`config.mk`:
```
export PLATFORM = asap7
export DESIGN_NAME = amount_display
export DESIGN_NICKNAME = d
export VERILOG_FILES = /design/src/rtl/amount_display_pkg.sv /design/src/rtl/amount_display_seven_segment_encoder.sv /design/src/rtl/amount_display.sv
export SDC_FILE = /design/constraint.sdc
export NUM_CORES = 1
export LEC_CHECK = 0
export BUFFER_PORTS_ARGS = -buffer_cell BUFx2_ASAP7_75t_R
export CAP_MARGIN = 25
export CORE_MARGIN = 1.5
export CORE_UTILIZATION = 50
export CORNER = TC
export CTS_CLUSTER_DIAMETER = 20
export CTS_CLUSTER_SIZE = 16
export DETAILED_ROUTE_END_ITERATION = 7
export HOLD_SLACK_MARGIN = 10.0
export PLACE_DENSITY = 0.81
export SYNTH_ARGS = -nofsm -noshare
export SYNTH_HDL_FRONTEND = slang
export SYNTH_SLANG_ARGS = --single-unit
```
`constraint.sdc`:
```
# times in ps, capacitances in fF
create_clock -name clock -period 330 [get_ports clock]
set_input_delay 66 -clock clock [delete_from_list [all_inputs] [get_ports clock]]
set_output_delay 66 -clock clock [all_outputs]
set_load 0.5 [all_outputs]
```
`src/rtl/amount_display_pkg.sv`:
```
// Shared types and constants for the amount display decoder: FSM state
// encoding, active-low seven-segment codes and a small constant helper.
package amount_display_pkg;

    typedef enum logic [1:0] {
        IDLE,
        SHIFT,
        COMMIT
    } state_t;

    localparam logic [6:0] SEG_BLANK = 7'h7F;
    localparam logic [6:0] SEG_DASH  = 7'h3F;

    // Active-low segment patterns for digits 0..9 (entry 0 is the last element).
    localparam logic [9:0][6:0] SEG_TABLE = {
        7'h10, 7'h00, 7'h78, 7'h02, 7'h12,
        7'h19, 7'h30, 7'h24, 7'h79, 7'h40
    };

    // 10^n, used to find the largest amount the display can show.
    function automatic int pow10(input int n);
        int result;
        result = 1;
        for (int i = 0; i < n; i++) begin
            result = result * 10;
        end
        return result;
    endfunction

endpackage

```
`src/rtl/amount_display_seven_segment_encoder.sv`:
```
// Combinational BCD digit to active-low seven-segment encoder.
// Codes above 9 cannot come out of a valid conversion and are shown blank.
module seven_segment_encoder
    import amount_display_pkg::*;
(
    input  logic [3:0] digit,
    output logic [6:0] seg
);

    // Table lookup, with anything outside 0..9 blanked.
    always_comb begin
        seg = SEG_BLANK;
        if (digit <= 4'd9) begin
            seg = SEG_TABLE[digit];
        end
    end

endmodule

```
`src/rtl/amount_display.sv`:
```
// amount_display: converts the dispenser's binary amount into decimal digits
// for active-low seven-segment displays using an iterative double-dabble
// conversion, and updates every digit in a single edge once it is finished.
// Optional feature: define LEADING_ZERO_BLANK_EN to blank leading zeros.
module amount_display
    import amount_display_pkg::*;
#(
    parameter int DIGIT_COUNT  = 4,
    parameter int AMOUNT_WIDTH = 14
) (
    input  logic                       clock,
    input  logic                       reset,
    input  logic signed [31:0]         total_amount_in_ml,
    output logic [7*DIGIT_COUNT-1:0]   hex,
    output logic                       busy,
    output logic                       update_done
);

    localparam int BCD_WIDTH = 4 * DIGIT_COUNT;
    localparam int CNT_WIDTH = $clog2(AMOUNT_WIDTH + 1);
    localparam int signed MAX_VALUE = pow10(DIGIT_COUNT) - 1;
    localparam logic [CNT_WIDTH-1:0] CNT_LOAD = CNT_WIDTH'(AMOUNT_WIDTH);
    localparam logic [CNT_WIDTH-1:0] CNT_LAST = CNT_WIDTH'(1);

    state_t                          state;
    logic signed [31:0]              captured;
    logic                            stale;
    logic                            ovf;
    logic [CNT_WIDTH-1:0]            shift_cnt;
    logic [BCD_WIDTH-1:0]            bcd;
    logic [BCD_WIDTH-1:0]            bcd_adj;
    logic [AMOUNT_WIDTH-1:0]         bin;
    logic [BCD_WIDTH+AMOUNT_WIDTH-1:0] shifted;
    logic [7*DIGIT_COUNT-1:0]        digit_seg;
    logic [7*DIGIT_COUNT-1:0]        next_hex;
    logic                            start;
    logic                            out_of_range;
`ifdef LEADING_ZERO_BLANK_EN
    logic                            leading;
`endif

    // A new conversion is needed when the amount moved or after a reset.
    always_comb begin
        start        = (total_amount_in_ml != captured) || stale;
        out_of_range = (total_amount_in_ml < 0) || (total_amount_in_ml > MAX_VALUE);
    end

    // Add-3 correction on every BCD nibble that would overflow past 9 when doubled.
    always_comb begin
        bcd_adj = bcd;
        for (int i = 0; i < DIGIT_COUNT; i++) begin
            if (bcd[4*i +: 4] >= 4'd5) begin
                bcd_adj[4*i +: 4] = bcd[4*i +: 4] + 4'd3;
            end
        end
        shifted = {bcd_adj, bin} << 1;
    end

    genvar g;
    generate
        for (g = 0; g < DIGIT_COUNT; g++) begin : gen_digit
            seven_segment_encoder u_encoder (
                .digit (bcd[4*g +: 4]),
                .seg   (digit_seg[7*g +: 7])
            );
        end
    endgenerate

    // Final display image: optional leading-zero blanking, dashes on overflow.
    always_comb begin
        next_hex = digit_seg;
`ifdef LEADING_ZERO_BLANK_EN
        leading = 1'b1;
        for (int i = DIGIT_COUNT - 1; i >= 1; i--) begin
            if (leading && (bcd[4*i +: 4] == 4'd0)) begin
                next_hex[7*i +: 7] = SEG_BLANK;
            end else begin
                leading = 1'b0;
            end
        end
`endif
        if (ovf) begin
            next_hex = {DIGIT_COUNT{SEG_DASH}};
        end
    end

    // Capture / shift / commit sequencer with registered outputs.
    always_ff @(posedge clock or negedge reset) begin
        if (!reset) begin
            state       <= IDLE;
            captured    <= '0;
            stale       <= 1'b1;
            ovf         <= 1'b0;
            shift_cnt   <= '0;
            bcd         <= '0;
            bin         <= '0;
            hex         <= {DIGIT_COUNT{SEG_BLANK}};
            busy        <= 1'b0;
            update_done <= 1'b0;
        end else begin
            update_done <= 1'b0;
            case (state)
                IDLE: begin
                    if (start) begin
                        captured  <= total_amount_in_ml;
                        stale     <= 1'b0;
                        ovf       <= out_of_range;
                        bcd       <= '0;
                        bin       <= total_amount_in_ml[AMOUNT_WIDTH-1:0];
                        shift_cnt <= CNT_LOAD;
                        busy      <= 1'b1;
                        state     <= SHIFT;
                    end
                end
                SHIFT: begin
                    bcd       <= shifted[BCD_WIDTH+AMOUNT_WIDTH-1:AMOUNT_WIDTH];
                    bin       <= shifted[AMOUNT_WIDTH-1:0];
                    shift_cnt <= shift_cnt - 1'b1;
                    if (shift_cnt == CNT_LAST) begin
                        state <= COMMIT;
                    end
                end
                COMMIT: begin
                    hex         <= next_hex;
                    update_done <= 1'b1;
                    busy        <= 1'b0;
                    state       <= IDLE;
                end
                default: begin
                    state <= IDLE;
                end
            endcase
        end
    end

endmodule

```
* Word level (Yosys, flattened, before mapping)
Memories as Yosys holds them, arrays and structs flattened.
Cells that the tools add are included.
** Word-level totals
- Register bits after elaboration :: 100
- Latch bits :: 0
- Memory bits (writable) :: 0
- ROM bits :: 448
- Input port bits :: 34
- Word-level logic and storage cells :: 73
- Memories kept :: 4
** Operators by class
- $add $sub $neg :: 5
- Multipliers :: 0
- Divide/modulo/power cells :: 0
- $lt $le $gt $ge :: 14
- Eq/ne operators :: 6
- Shifts and indexed selects :: 0
- Mux-type cells :: 25
- Bitwise operators :: 0
- Reductions and logical operators :: 9
** Memories
- (no name shown) :: depth 16, width 7, read ports 1, clocked after memory_dff 0, write ports 0, RTL line amount_display_seven_segment_encoder.sv:14 : seg = SEG_TABLE[digit];
- (no name shown) :: depth 16, width 7, read ports 1, clocked after memory_dff 0, write ports 0, RTL line amount_display_seven_segment_encoder.sv:14
- (no name shown) :: depth 16, width 7, read ports 1, clocked after memory_dff 0, write ports 0, RTL line amount_display_seven_segment_encoder.sv:14
- (no name shown) :: depth 16, width 7, read ports 1, clocked after memory_dff 0, write ports 0, RTL line amount_display_seven_segment_encoder.sv:14
** Operators by type and width (number)
- 7-bit 2-to-1 mux :: 8
- 32-bit by 15-bit greater-than comparator with 1-bit output, second input constant :: 1
- 32-bit by 1-bit < comparator with 1-bit output, second input constant :: 1
- 32-bit inequality test :: 1
- 16-bit one-hot mux with 2 select lines :: 1
- 28-bit 2-to-1 mux :: 1
- 14-bit one-hot mux with 2 select lines :: 1
- 4-bit by 5-bit < comparator with 1-bit output, second input constant :: 4
- 4-bit by 3-bit >= comparator with 1-bit output, second input constant :: 4
- 4-bit <= comparator, second input constant :: 4
- 16-bit 2-to-1 mux :: 1
- 4-bit 2-to-1 mux :: 4
- 14-bit 2-to-1 mux :: 1
- 4-bit by 2-bit adder with 4-bit output, second input constant :: 3
- 4-bit one-hot mux with 2 select lines :: 1
- 2-bit AND reduction :: 4
- 4-bit by 1-bit equality test with 1-bit output, second input constant :: 1
- 2-bit 2-to-1 mux :: 2
- 2-bit inequality test, second input constant :: 2
- 2-bit one-hot mux with 2 select lines :: 1
- 2-bit nonzero test :: 2
- 4-bit by 1-bit subtractor with 4-bit output, second input constant :: 1
- 3-bit by 2-bit adder with 3-bit output, second input constant :: 1
- 3-bit 2-to-1 mux :: 1
- 6 further kinds :: 8

* Depth between registers and ports, before layout
Gate-level depths: netlist (run 1).
- Depth in word-level cells :: 4
- Depth in mapped cells :: 8
- Gate-level depth less buffers :: 6

* Hierarchy
Synthesis (run 1) repeated with hierarchy kept, for this count alone.
** Second synthesis, totals
- Cell total of the unflattened synthesis :: 657
- Area, all modules :: 91.460 um2
** By module, submodules not included
- amount_display :: instances 1, cells an instance 560, area an instance 81.692 um2
- seven_segment_encoder (gen_digit[0].u_encoder ...) :: instances 2, cells an instance 23, area an instance 2.435 um2
- seven_segment_encoder (gen_digit[1].u_encoder) :: instances 1, cells an instance 28, area an instance 2.785 um2
- seven_segment_encoder (gen_digit[3].u_encoder) :: instances 1, cells an instance 23, area an instance 2.114 um2

* Worst setup path after synthesis (run 1)
Ideal clock, no wire load.
- Kind :: register to register
- Start :: register captured[4]
- End :: register captured[12]
- Library setup time :: 28.2 ps
- Arrival :: 304.5 ps
- Data required time :: 301.8 ps
- Path slack :: -2.8 ps
- Cell stages (with the launch flop) :: 9
- Buffers on the path :: 3
- Period minus slack after synthesis :: 332.8 ps
- Cells stage by stage :: DFFASRHQNx1 -> XNOR2x1 -> OR4x1 -> OR5x1 -> OR4x1 -> BUFx3 -> BUFx3 -> BUFx4f -> AOI22x1
** On the way
- Cells in the longest elaborated chain, start to end :: 3
** RTL lines
- from (decl) :: RTL line amount_display.sv:26 : logic signed [31:0] captured;
- from (signal assigned) :: RTL line amount_display.sv:105 : captured <= total_amount_in_ml;
- 32-bit inequality test :: RTL line amount_display.sv:44 : start = (total_amount_in_ml != captured) || stale;
- 1-bit logical OR :: RTL line amount_display.sv:44
- 2-bit AND reduction (no source line)
No other way between the ends.
A chain may end at the register's enable or synchronous reset.

* Worst setup path after layout (run 1)
- Start :: register captured[7]
- End :: register bin[11]
** On the way
- Cells in the longest elaborated chain, start to end :: 4
** RTL lines
- 32-bit inequality test :: RTL line amount_display.sv:44
- 1-bit logical OR :: RTL line amount_display.sv:44
- 2-bit inequality test (no source line)
- 2-bit AND reduction (no source line)
- to (signal assigned) :: RTL line amount_display.sv:109 : bin <= total_amount_in_ml[AMOUNT_WIDTH-1:0];
- to (signal assigned) :: RTL line amount_display.sv:117 : bin <= shifted[AMOUNT_WIDTH-1:0];
- to (decl) :: RTL line amount_display.sv:32 : logic [AMOUNT_WIDTH-1:0] bin;
No other way between the ends.

==> results of run 1 <==
per-layer routing:
metal / track usage, % / routed length (microns) / vias up
M7: 0 / 0 / -
M6: 0 / 0 / 0
M5: 1.28 / 28 / 0
M4: 2.52 / 190 / 30
M3: 17.2 / 915 / 447
M2: 18.8 / 612 / 3451
M1: - / - / 2322
power by group through the flow:
| stage | clock network (mW) | logic [mW] | registers, mW |
|---|---|---|---|
| 4_1_cts | 0.198 | 0.0663 | 0.284 |
| 3_5_place_dp | 0 | 0.0660 | 0.293 |
| 6_report | 0.197 | 0.0673 | 0.284 |
| 3_3_place_gp | 0 | 0.0651 | 0.293 |
| 2_1_floorplan | 0 | 0.0324 | 0.292 |
| 5_1_grt | 0.209 | 0.0710 | 0.285 |
through the flow:
stage	cell area, sq um	setup WS (ps)	hold WS [ps]	instances	util [%]
3_5_place_dp	98.7	-38.8	57.0	863	60.0
4_1_cts	102	-12.5	16.2	889	62.1
5_1_grt	103	-20.7	15.6	890	62.6
6_report	103	-17.2	16.4	890	62.6
2_1_floorplan	89.1	0.847	39.3	689	-
3_3_place_gp	98.7	-37.2	56.4	863	60.0
state kept, by name, summed over array words and instances, names as in the netlist:
| signal | count |
|---|---|
| hex | 28 |
| bin | 14 |
| update_done | 1 |
| bcd | 16 |
| ovf | 1 |
| state | 2 |
| stale | 1 |
| captured | 32 |
| shift_cnt | 4 |
| busy | 1 |
critical path: stages (launching register included):
cell	delay, ps
DFFASRHQNx1	78
AND2x2	31
OR4x1	35
OR4x1	37
OR4x2	55
BUFx6f	29
BUFx12f	23
NAND2x2	10
OA211x2	29
repair_timing:
item	4_1_cts	5_1_grt
cloned	6	0
setup buffers	4	1
hold endpoints to repair	8	0
pin swaps	16	16
gates resized for setup	20	11
endpoints found under the setup margin	66	69
hold buffers	1	0
cells in the final DEF, fill, tap and decap left out, drive strengths merged, types with 17 or more instances in the layout:
master / n
BUF: 144
DFFASRHQN: 100
TIEHI: 100
INV: 83
AO21: 56
NAND2: 48
AOI22: 34
NOR2: 24
AND3: 24
OA21: 24
XNOR2: 22
OA211: 21
AND2: 20
OAI22: 18
OR3: 17
cells by family (layout without fill, tap and decap cells):
logic type	count (synthesis)	in the layout
other cells	1	100
buf+inv	120	227
compound gates	191	191
xor+xnor	23	23
simple gates	155	155
flops	100	100
worst paths after layout:
| path | startpoint | to | slack, ps | cells after the start |
|---|---|---|---|---|
| max | captured[7] | bin[11] | -17 | 8 |
| min | reset | update_done | 16 | 2 |
| max in group asynchronous | reset | stale | 205 | 3 |
| min reg2reg | busy | busy | 55 | 1 |
| max reg2reg | captured[7] | bin[11] | -17 | 8 |
| min in group clock | total_amount_in_ml[4] | captured[4] | 30 | 3 |
area by class of cell:
| type | count | area share (%) |
|---|---|---|
| clock buffers | 12 | 1.30 |
| clock inverters | 3 | 0.255 |
| inverters | 80 | 3.40 |
| multi-input cells | 369 | 39.5 |
| flip-flops and latches | 100 | 36.8 |
| well taps | 94 | 2.66 |
| tie cells | 100 | 4.25 |
| repair buffers | 132 | 11.9 |
==> impl_metrics.tcl, run 1 <==
set metrics [dict create \
    violations_in_the_final_reports "negative setup slack" \
    start_util_pct 51.5 \
    drt-total-wl_microns 1750 \
    synthXorXnorAreaFrac_pct 4.56 \
    synth.cells.most_frequent "DFFASRHQNx1 (100), INVx1 (80), NAND2x1 (47)" \
    synth_top_cell_by_area "DFFASRHQNx1" \
    drt_iter0_markers 224 \
    worst_slew_margin_rel_pct 63.8 \
    design.die.area_sq_um 257 \
    number_of_library_cell_types_mapped_by_synthesis 31 \
    worstPathRequired_ps 380 \
    seqPwrFrac_pct 51.8 \
    seq_area_sq_um 37.9 \
    synth.top_cells.by_area "DFFASRHQNx1 (45%), AOI22x1 (5.8%), NAND2x1 (4.9%)" \
    num_io_pins 64 \
    finalClockSkew_ps 6.13 \
    swShare_pct 30.0 \
    synth_compound_gate_area_share_pct 26.2 \
    vias 6250 \
    fmax_mhz 2880 \
    synth-simple-area-share_pct 16.5 \
    yosys.area.top_type_share_pct 44.7 \
    combinational_family_with_the_most_area_after_synthesis "compound AO/OA/AOI/OAI gates" \
    switching_power_mw 0.165 \
    syn-cell-area_sq_um 84.8 \
    worstSkewPairLatency_ps 68 \
    rsz0062_at_grt "true" \
    route.detailed.wl_per_inst_microns 1.96 \
    clkTransAtPathRegs_ps 30 \
    timing.setup.tns_ps -770 \
    layout.nets 826 \
    layout-drive-gt1-share_pct 31.2 \
    core_area_sq_um 164 \
    count_leader_synth "DFFASRHQNx1" \
    hold_viol 0 \
    tritoncts.num_buffers 9 \
    area.growth.synth_to_final_pct 21.6 \
    grt_start_max_net_pins 37 \
    synthesis.yosys.warnings 1 \
    max_slew.worst_pin.slew_ps 116 \
    synth.yosys.seq_area_share_pct 44.7 \
    leakagePower_nw 88.4 \
    final_critical_path_setup_slack_ps -17.2 \
    worstPathArrival_ps 397 \
    finalSetupViolCount 68 \
    die-height_microns 16.0 \
    rows 47 \
    grt_pass1_wl_microns 2820 \
    critPathKind "reg -> reg" \
    portBuffers 63 \
    internal_power_mw 0.384 \
    fp.dieW_microns 16.0 \
    finalPower_mw 0.549 \
    grt.total_usage_pct 8.22 \
    outcome "finished, violations left" \
    area_used_by_multi_input_combinational_logic_sq_um 40.7 \
    cap_viol_max_count 0 \
    detail-route-antenna-nets 0 \
    cts_tree "built" \
    drc_markers 0 \
    power.ir.vdd_worst_v 0.00232 \
    grt-ovfl-total 0 \
    synthesis.instances 590 \
    relative_contribution_of_the_clock_network_to_total_power_pct 35.9 \
    diodes 0 \
    final_layout_fill_cell_count 797 \
    syn_area_per_cell_sq_um 0.144 \
    setup.worst_path.start_class "register" \
    min-delay-path-class "in -> async" \
    ys_seq_elements 100 \
    endpoint_kind "register" \
    clock-sinks 100 \
    comb_power_share_pct 12.3 \
    grt_pass1_vias 5673 \
    detail_route.first_pass.iterations 4 \
    async_reset_ff_share_pct 100 \
    layout_worst_path_cycle_share_pct 105 \
    gp_routability_congestion 0.561 \
    synth_flop_cell "DFFASRHQNx1" \
    h_tree_level_count 3 \
    synthAdderAreaFrac_pct 0 \
    detail_route.vias_per_cell 7.02 \
    power_density_mw_per_mm2 5330 \
    slew_violations 0 \
    final.min_clock_period_ps 347 \
    clock_tree.buffer_depth 2 \
    clock-root-buffer "BUFx4" \
    crit_path_max_fanout 5 \
    dp_hpwl_microns 1260 \
]
(Power assumes the default switching activity.)
==> run 2, diff against run 1 <==
CORE_UTILIZATION = 54   (was 50)
PLACE_DENSITY = 0.85   (was 0.81)
==> run 2 against run 1 <==
Compared with the run above: the flow still finishes with violations (negative setup slack); first-iteration DRC count shrank 13%; die area shrank 6.0%; utilization grew 4.8 points; critical path type unchanged; critical endpoint is now bin[7]; highest routed layer unchanged.
==> impl_metrics.tcl, run 2 (synthesis results as in run 1) <==
set metrics [dict create \
    outcome "finished, violations left" \
    violations_in_the_final_reports "negative setup slack" \
    clkTransAtPathRegs_ps 32 \
    finalClockSkew_ps 5.41 \
    layout.nets 824 \
    design_area_sq_um 102 \
    detailed_place.area_sq_um 99.2 \
    h_tree_level_count 3 \
    sum_of_m3_wire_segment_lengths_after_detailed_routing_microns 896 \
    timing.setup.tns_ps -815 \
    tritoncts.num_buffers 9 \
    wirelength_m2_microns 572 \
    drt_iter0_markers 196 \
    diodes 0 \
    detail-route-antenna-nets 0 \
    worst_setup_path_endpoint "bin[7]" \
    grt_pass1_vias 5792 \
    crit_chain "XNOR2x1 > OR4x1 > OR5x1 > OR4x2 > BUFx12f > NAND2x1 > OA211x2" \
    critPathKind "reg -> reg" \
    start_util_pct 55.9 \
    gp_routability_congestion 0.541 \
    vias 6250 \
    dp_hpwl_microns 1280 \
    core_area_sq_um 152 \
    endpoint_kind "register" \
    final_critical_path_setup_slack_ps -18.2 \
    reg2reg_from "captured[30]" \
    crit_path_max_fanout 29 \
    die-height_microns 15.5 \
    cap_viol_max_count 0 \
    rsz0062_at_grt "true" \
    clock-sinks 100 \
    grt_start_max_net_pins 35 \
    num_io_pins 64 \
    design.die.area_sq_um 241 \
    max_slew.worst_pin.slew_ps 132 \
    grt_pass1_wl_microns 2840 \
    layout_worst_path_cycle_share_pct 106 \
    final.min_clock_period_ps 348 \
    finalSetupViolCount 67 \
    worstPathArrival_ps 401 \
    register_with_the_highest_flop_count "captured" \
    critPathLaunch "captured[30]" \
    ff2ff_setup_slack_ps -18 \
    final_layout_fill_cell_count 743 \
    min-delay-path-class "in -> async" \
    worst_slew_margin_rel_pct 58.9 \
    drc_markers 0 \
    layout_top_registers "captured: 32 flops, hex: 28 flops, bcd: 16 flops" \
    crit_path_max_incr_delay_ps 73 \
    grt.total_usage_pct 8.79 \
    critPathSlowestCell "DFFASRHQNx1" \
    grt-ovfl-total 0 \
    most-common-layout-cells "DFFASRHQNx1 (100), TIEHIx1 (100), INVx1 (80), BUFx2 (62), BUFx3 (54)" \
    worstSkewPairLatency_ps 69 \
    layout-drive-gt1-share_pct 29.8 \
    finalPower_mw 0.551 \
    fp.dieW_microns 15.5 \
    leakagePower_nw 85.4 \
    drt-total-wl_microns 1710 \
    rr_endpoint "bin[7]" \
    rows 45 \
    setup.worst_path.start_class "register" \
    cts_tree "built" \
    route.detailed.wl_per_inst_microns 1.93 \
    m4_length_microns 205 \
    slew_violations 0 \
    largest_reg_flops 32 \
    worstPathRequired_ps 383 \
    power.ir.vdd_worst_v 0.00216 \
    detail_route.first_pass.iterations 4 \
    clock-root-buffer "BUFx4" \
    clock_tree.buffer_depth 2 \
    detail_route.vias_per_cell 7.06 \
    fmax_mhz 2870 \
    hold_viol 0 \
    portBuffers 63 \
    area.growth.synth_to_final_pct 20.5 \
    cells_on_worst_reg2reg_path 7 \
    power_density_mw_per_mm2 5400 \
]
[run 2: cell types whose count changed in the layout (fill, tap and decap cells not counted), moves of 2 or more]
cell / change
INVx4: +2
BUFx12f: -2
BUFx6f: -2
BUFx3: +3
NAND2x1: +10
NAND2x2: -10
BUFx2: -2
BUFx8: -2
[run 2: repair_timing]
action                                 CTS  global route
setup buffers                            2             1
hold buffers                             0             0
cloned                                   0             0
endpoints found under the hold margin    0             0
setup endpoints to repair               67            70
pin swaps                                0             2
resized for setup                        8             3
[run 2: routing by layer]
layer  global-route usage, %  up-vias  part of all wire (%)
M7                         0        -                     0
M1                         -     2320                     -
M2                      19.4     3473                    33
M5                      2.03        0                   2.0
M4                      2.91       32                    12
M6                         0        0                     0
M3                      18.4      425                    52
[run 2: cell type report]
type	count	area, sq um	share of cell area, %
clock buffers	9	0.919	0.899
clock inverters	7	1.14	1.11
inverters	80	3.50	3.43
multi-input cells	369	40.1	39.2
flip-flops and latches	100	37.9	37.1
well taps	90	2.62	2.57
tie cells	100	4.37	4.28
repair buffers	130	11.6	11.4
[run 2: critical path: cells and delay by family (launching register included)]
family,cells,cell delay (ps)
compound gates,1,28
buf+inv,1,31
simple gates,4,162
flops,1,73
xor+xnor,1,28
[run 2: how the worst min path moves through the flow]
stage / from / endpoint / slack [ps] / cells after the start
floorplan: reset / hex[0] / 39 / 0
global placement: hex[20] / hex[20] / 57 / 1
detailed placement: hex[2] / hex[2] / 57 / 1
CTS: reset / busy / 12 / 1
global route: reset / busy / 10 / 1
finish: reset / busy / 12 / 1
[run 2: power by group]
part	switching [mW]	internal (mW)
Combinational	0.0354	0.0326
Clock	0.137	0.0631
Sequential	0.00954	0.274
Total	0.182	0.370
[run 2: metrics by stage]
stage | instances | hold slack (ps) | setup slack, ps | util [%]
finish | 885 | 12.2 | -18.2 | 67.4
floorplan | 689 | 39.3 | 0.847 | -
global placement | 866 | 56.6 | -34.4 | 65.5
detailed placement | 866 | 57.1 | -37.5 | 65.5
global route | 885 | 10.2 | -24.1 | 67.4
CTS | 884 | 11.7 | -14.7 | 67.2
==> run 3, diff against run 2 <==
CORE_MARGIN = not set   (was 1.5)
CORE_UTILIZATION = 60   (was 54)
PLACE_DENSITY = not set   (was 0.85)
PLACE_DENSITY_LB_ADDON = 0.08   (was not set)
clock period = 339 ps   (was 330 ps; I/O delays follow)
==> run 3 against run 2 <==
Compared with the run above: the flow still finishes with violations (negative setup slack); hold slack better by 9.0 ps; maximum frequency down 1.0%; register-to-register slack gained 5 ps; critical path type unchanged.
==> impl_metrics.tcl, run 3 (synthesis results as in run 1) <==
set metrics [dict create \
    largest_reg_flops 32 \
    register_with_the_highest_flop_count "captured" \
    grt_pass1_wl_microns 2690 \
    design_area_sq_um 101 \
    fp.dieW_microns 13.9 \
    cts_tree "built" \
    tritoncts.num_buffers 9 \
    violations_in_the_final_reports "negative setup slack" \
    num_io_pins 64 \
    gp_routability_congestion 0.557 \
    worstPathArrival_ps 402 \
    area_used_by_multi_input_combinational_logic_sq_um 40.0 \
    utilization_after_layout_pct 73.7 \
    outcome "finished, violations left" \
    cells_on_worst_reg2reg_path 7 \
    post_cts_hold_fix_bufs 0 \
    detail-route-antenna-nets 0 \
    h_tree_level_count 3 \
    worst_slew_margin_rel_pct 49.4 \
    route.detailed.wl_per_inst_microns 1.90 \
    setup.worst_path.start_class "register" \
    vias 6203 \
    finalSetupViolCount 69 \
    timing.setup.tns_ps -512 \
    crit_path_max_fanout 6 \
    diodes 0 \
    layout_top_registers "captured: 32 flops, hex: 28 flops, bcd: 16 flops" \
    grt.total_usage_pct 10.7 \
    finalClockSkew_ps 4.87 \
    clock_tree.buffer_depth 2 \
    seq_area_sq_um 37.9 \
    start_util_pct 61.7 \
    detail_route.vias_per_cell 7.06 \
    max_slew.worst_pin.slew_ps 162 \
    clock-sinks 100 \
    clock-root-buffer "BUFx4" \
    min-delay-path-class "in -> async" \
    detailed_place.area_sq_um 98.6 \
    grt_pass1_vias 5673 \
    leakagePower_nw 84.8 \
    power_density_mw_per_mm2 5240 \
    cap_viol_max_count 0 \
    detail_route.first_pass.iterations 4 \
    rsz0062_at_grt "true" \
    preCtsSetupSlack_ps -32.0 \
    drt_iter0_markers 139 \
    worstSkewPairLatency_ps 67 \
    core_area_sq_um 137 \
    most-common-layout-cells "DFFASRHQNx1 (100), TIEHIx1 (100), INVx1 (80), BUFx2 (66), BUFx3 (50)" \
    final_critical_path_setup_slack_ps -12.8 \
    layout_worst_path_cycle_share_pct 104 \
    portBuffers 63 \
    final_layout_fill_cell_count 754 \
    layout.nets 822 \
    dp_hpwl_microns 1230 \
    rows 43 \
    final.min_clock_period_ps 352 \
    fmax_mhz 2840 \
    hold_viol 0 \
    drt-total-wl_microns 1670 \
    slew_violations 0 \
    worstPathRequired_ps 389 \
    clkTransAtPathRegs_ps 26 \
    power.ir.vdd_worst_v 0.00282 \
    drc_markers 0 \
    die-height_microns 13.9 \
    area.growth.synth_to_final_pct 19.4 \
    design.die.area_sq_um 193 \
    critPathKind "reg -> reg" \
    grt-ovfl-total 0 \
    layout-drive-gt1-share_pct 29.5 \
    endpoint_kind "register" \
    grt_start_max_net_pins 43 \
]
==> run 3: changes by cell type in the layout (fill, tap and decap cells not counted), sizes merged <==
| cell | before | now |
|---|---|---|
| CKINVDC | 2 | 0 |
| BUF | 139 | 142 |
| INV | 85 | 81 |
==> run 3: final cells by class <==
type	instances	area share (%)
Multi-Input combinational cell	369	39.6
Sequential cell	100	37.5
Timing Repair Buffer	128	11.1
Tie cell	100	4.32
Inverter	80	3.46
Tap cell	86	2.48
Clock buffer	14	1.50
Clock inverter	1	0.0720
==> run 3: timing repair <==
item | 4_1_cts | 5_1_grt
setup endpoints to repair | 70 | 70
gates cloned | 2 | 1
setup buffers | 4 | 2
resized for setup | 7 | 1
pin swaps | 13 | 10
==> run 3: final timing paths <==
kind                                       start     endpoint  slack, ps
max                                  captured[4]        stale        -13
min                                        reset         busy         21
max reg2reg                          captured[4]        stale        -13
min reg2reg                               hex[6]       hex[6]         56
max in group asynchronous                  reset  captured[9]        208
min in group clock         total_amount_in_ml[6]  captured[6]         33
==> run 3: layer usage <==
layer / GRT usage (%) / routed length (microns)
M2: 23.6 / 580
M4: 2.13 / 161
M6: 0 / 0
M3: 23.0 / 888
M7: 0 / 0
M5: 3.36 / 40
==> run 3: worst max-delay path: stages (launching register included) <==
cell and delay, ps:
DFFASRHQNx1 75, XNOR2x1 29, OR4x1 38, OR5x1 48
OR4x2 58, NAND2x2 32, BUFx2 32, AND2x2 22
==> run 3: through the flow <==
step,total power [mW],instances,hold slack [ps]
final,0.530,878,21.2
after global routing,0.546,878,18.6
after CTS,0.531,875,21.0
after detailed placement,0.348,854,57.1
after global placement,0.347,854,56.1
after floorplan,0.316,689,41.1
==> run 3: report_power, final <==
group / leakage, nW / switching [mW] / internal (mW)
sequential: 17.9 / 0.00940 / 0.267
clock: 1.90 / 0.109 / 0.0800
combinational: 64.9 / 0.0339 / 0.0305
total: 84.8 / 0.152 / 0.378
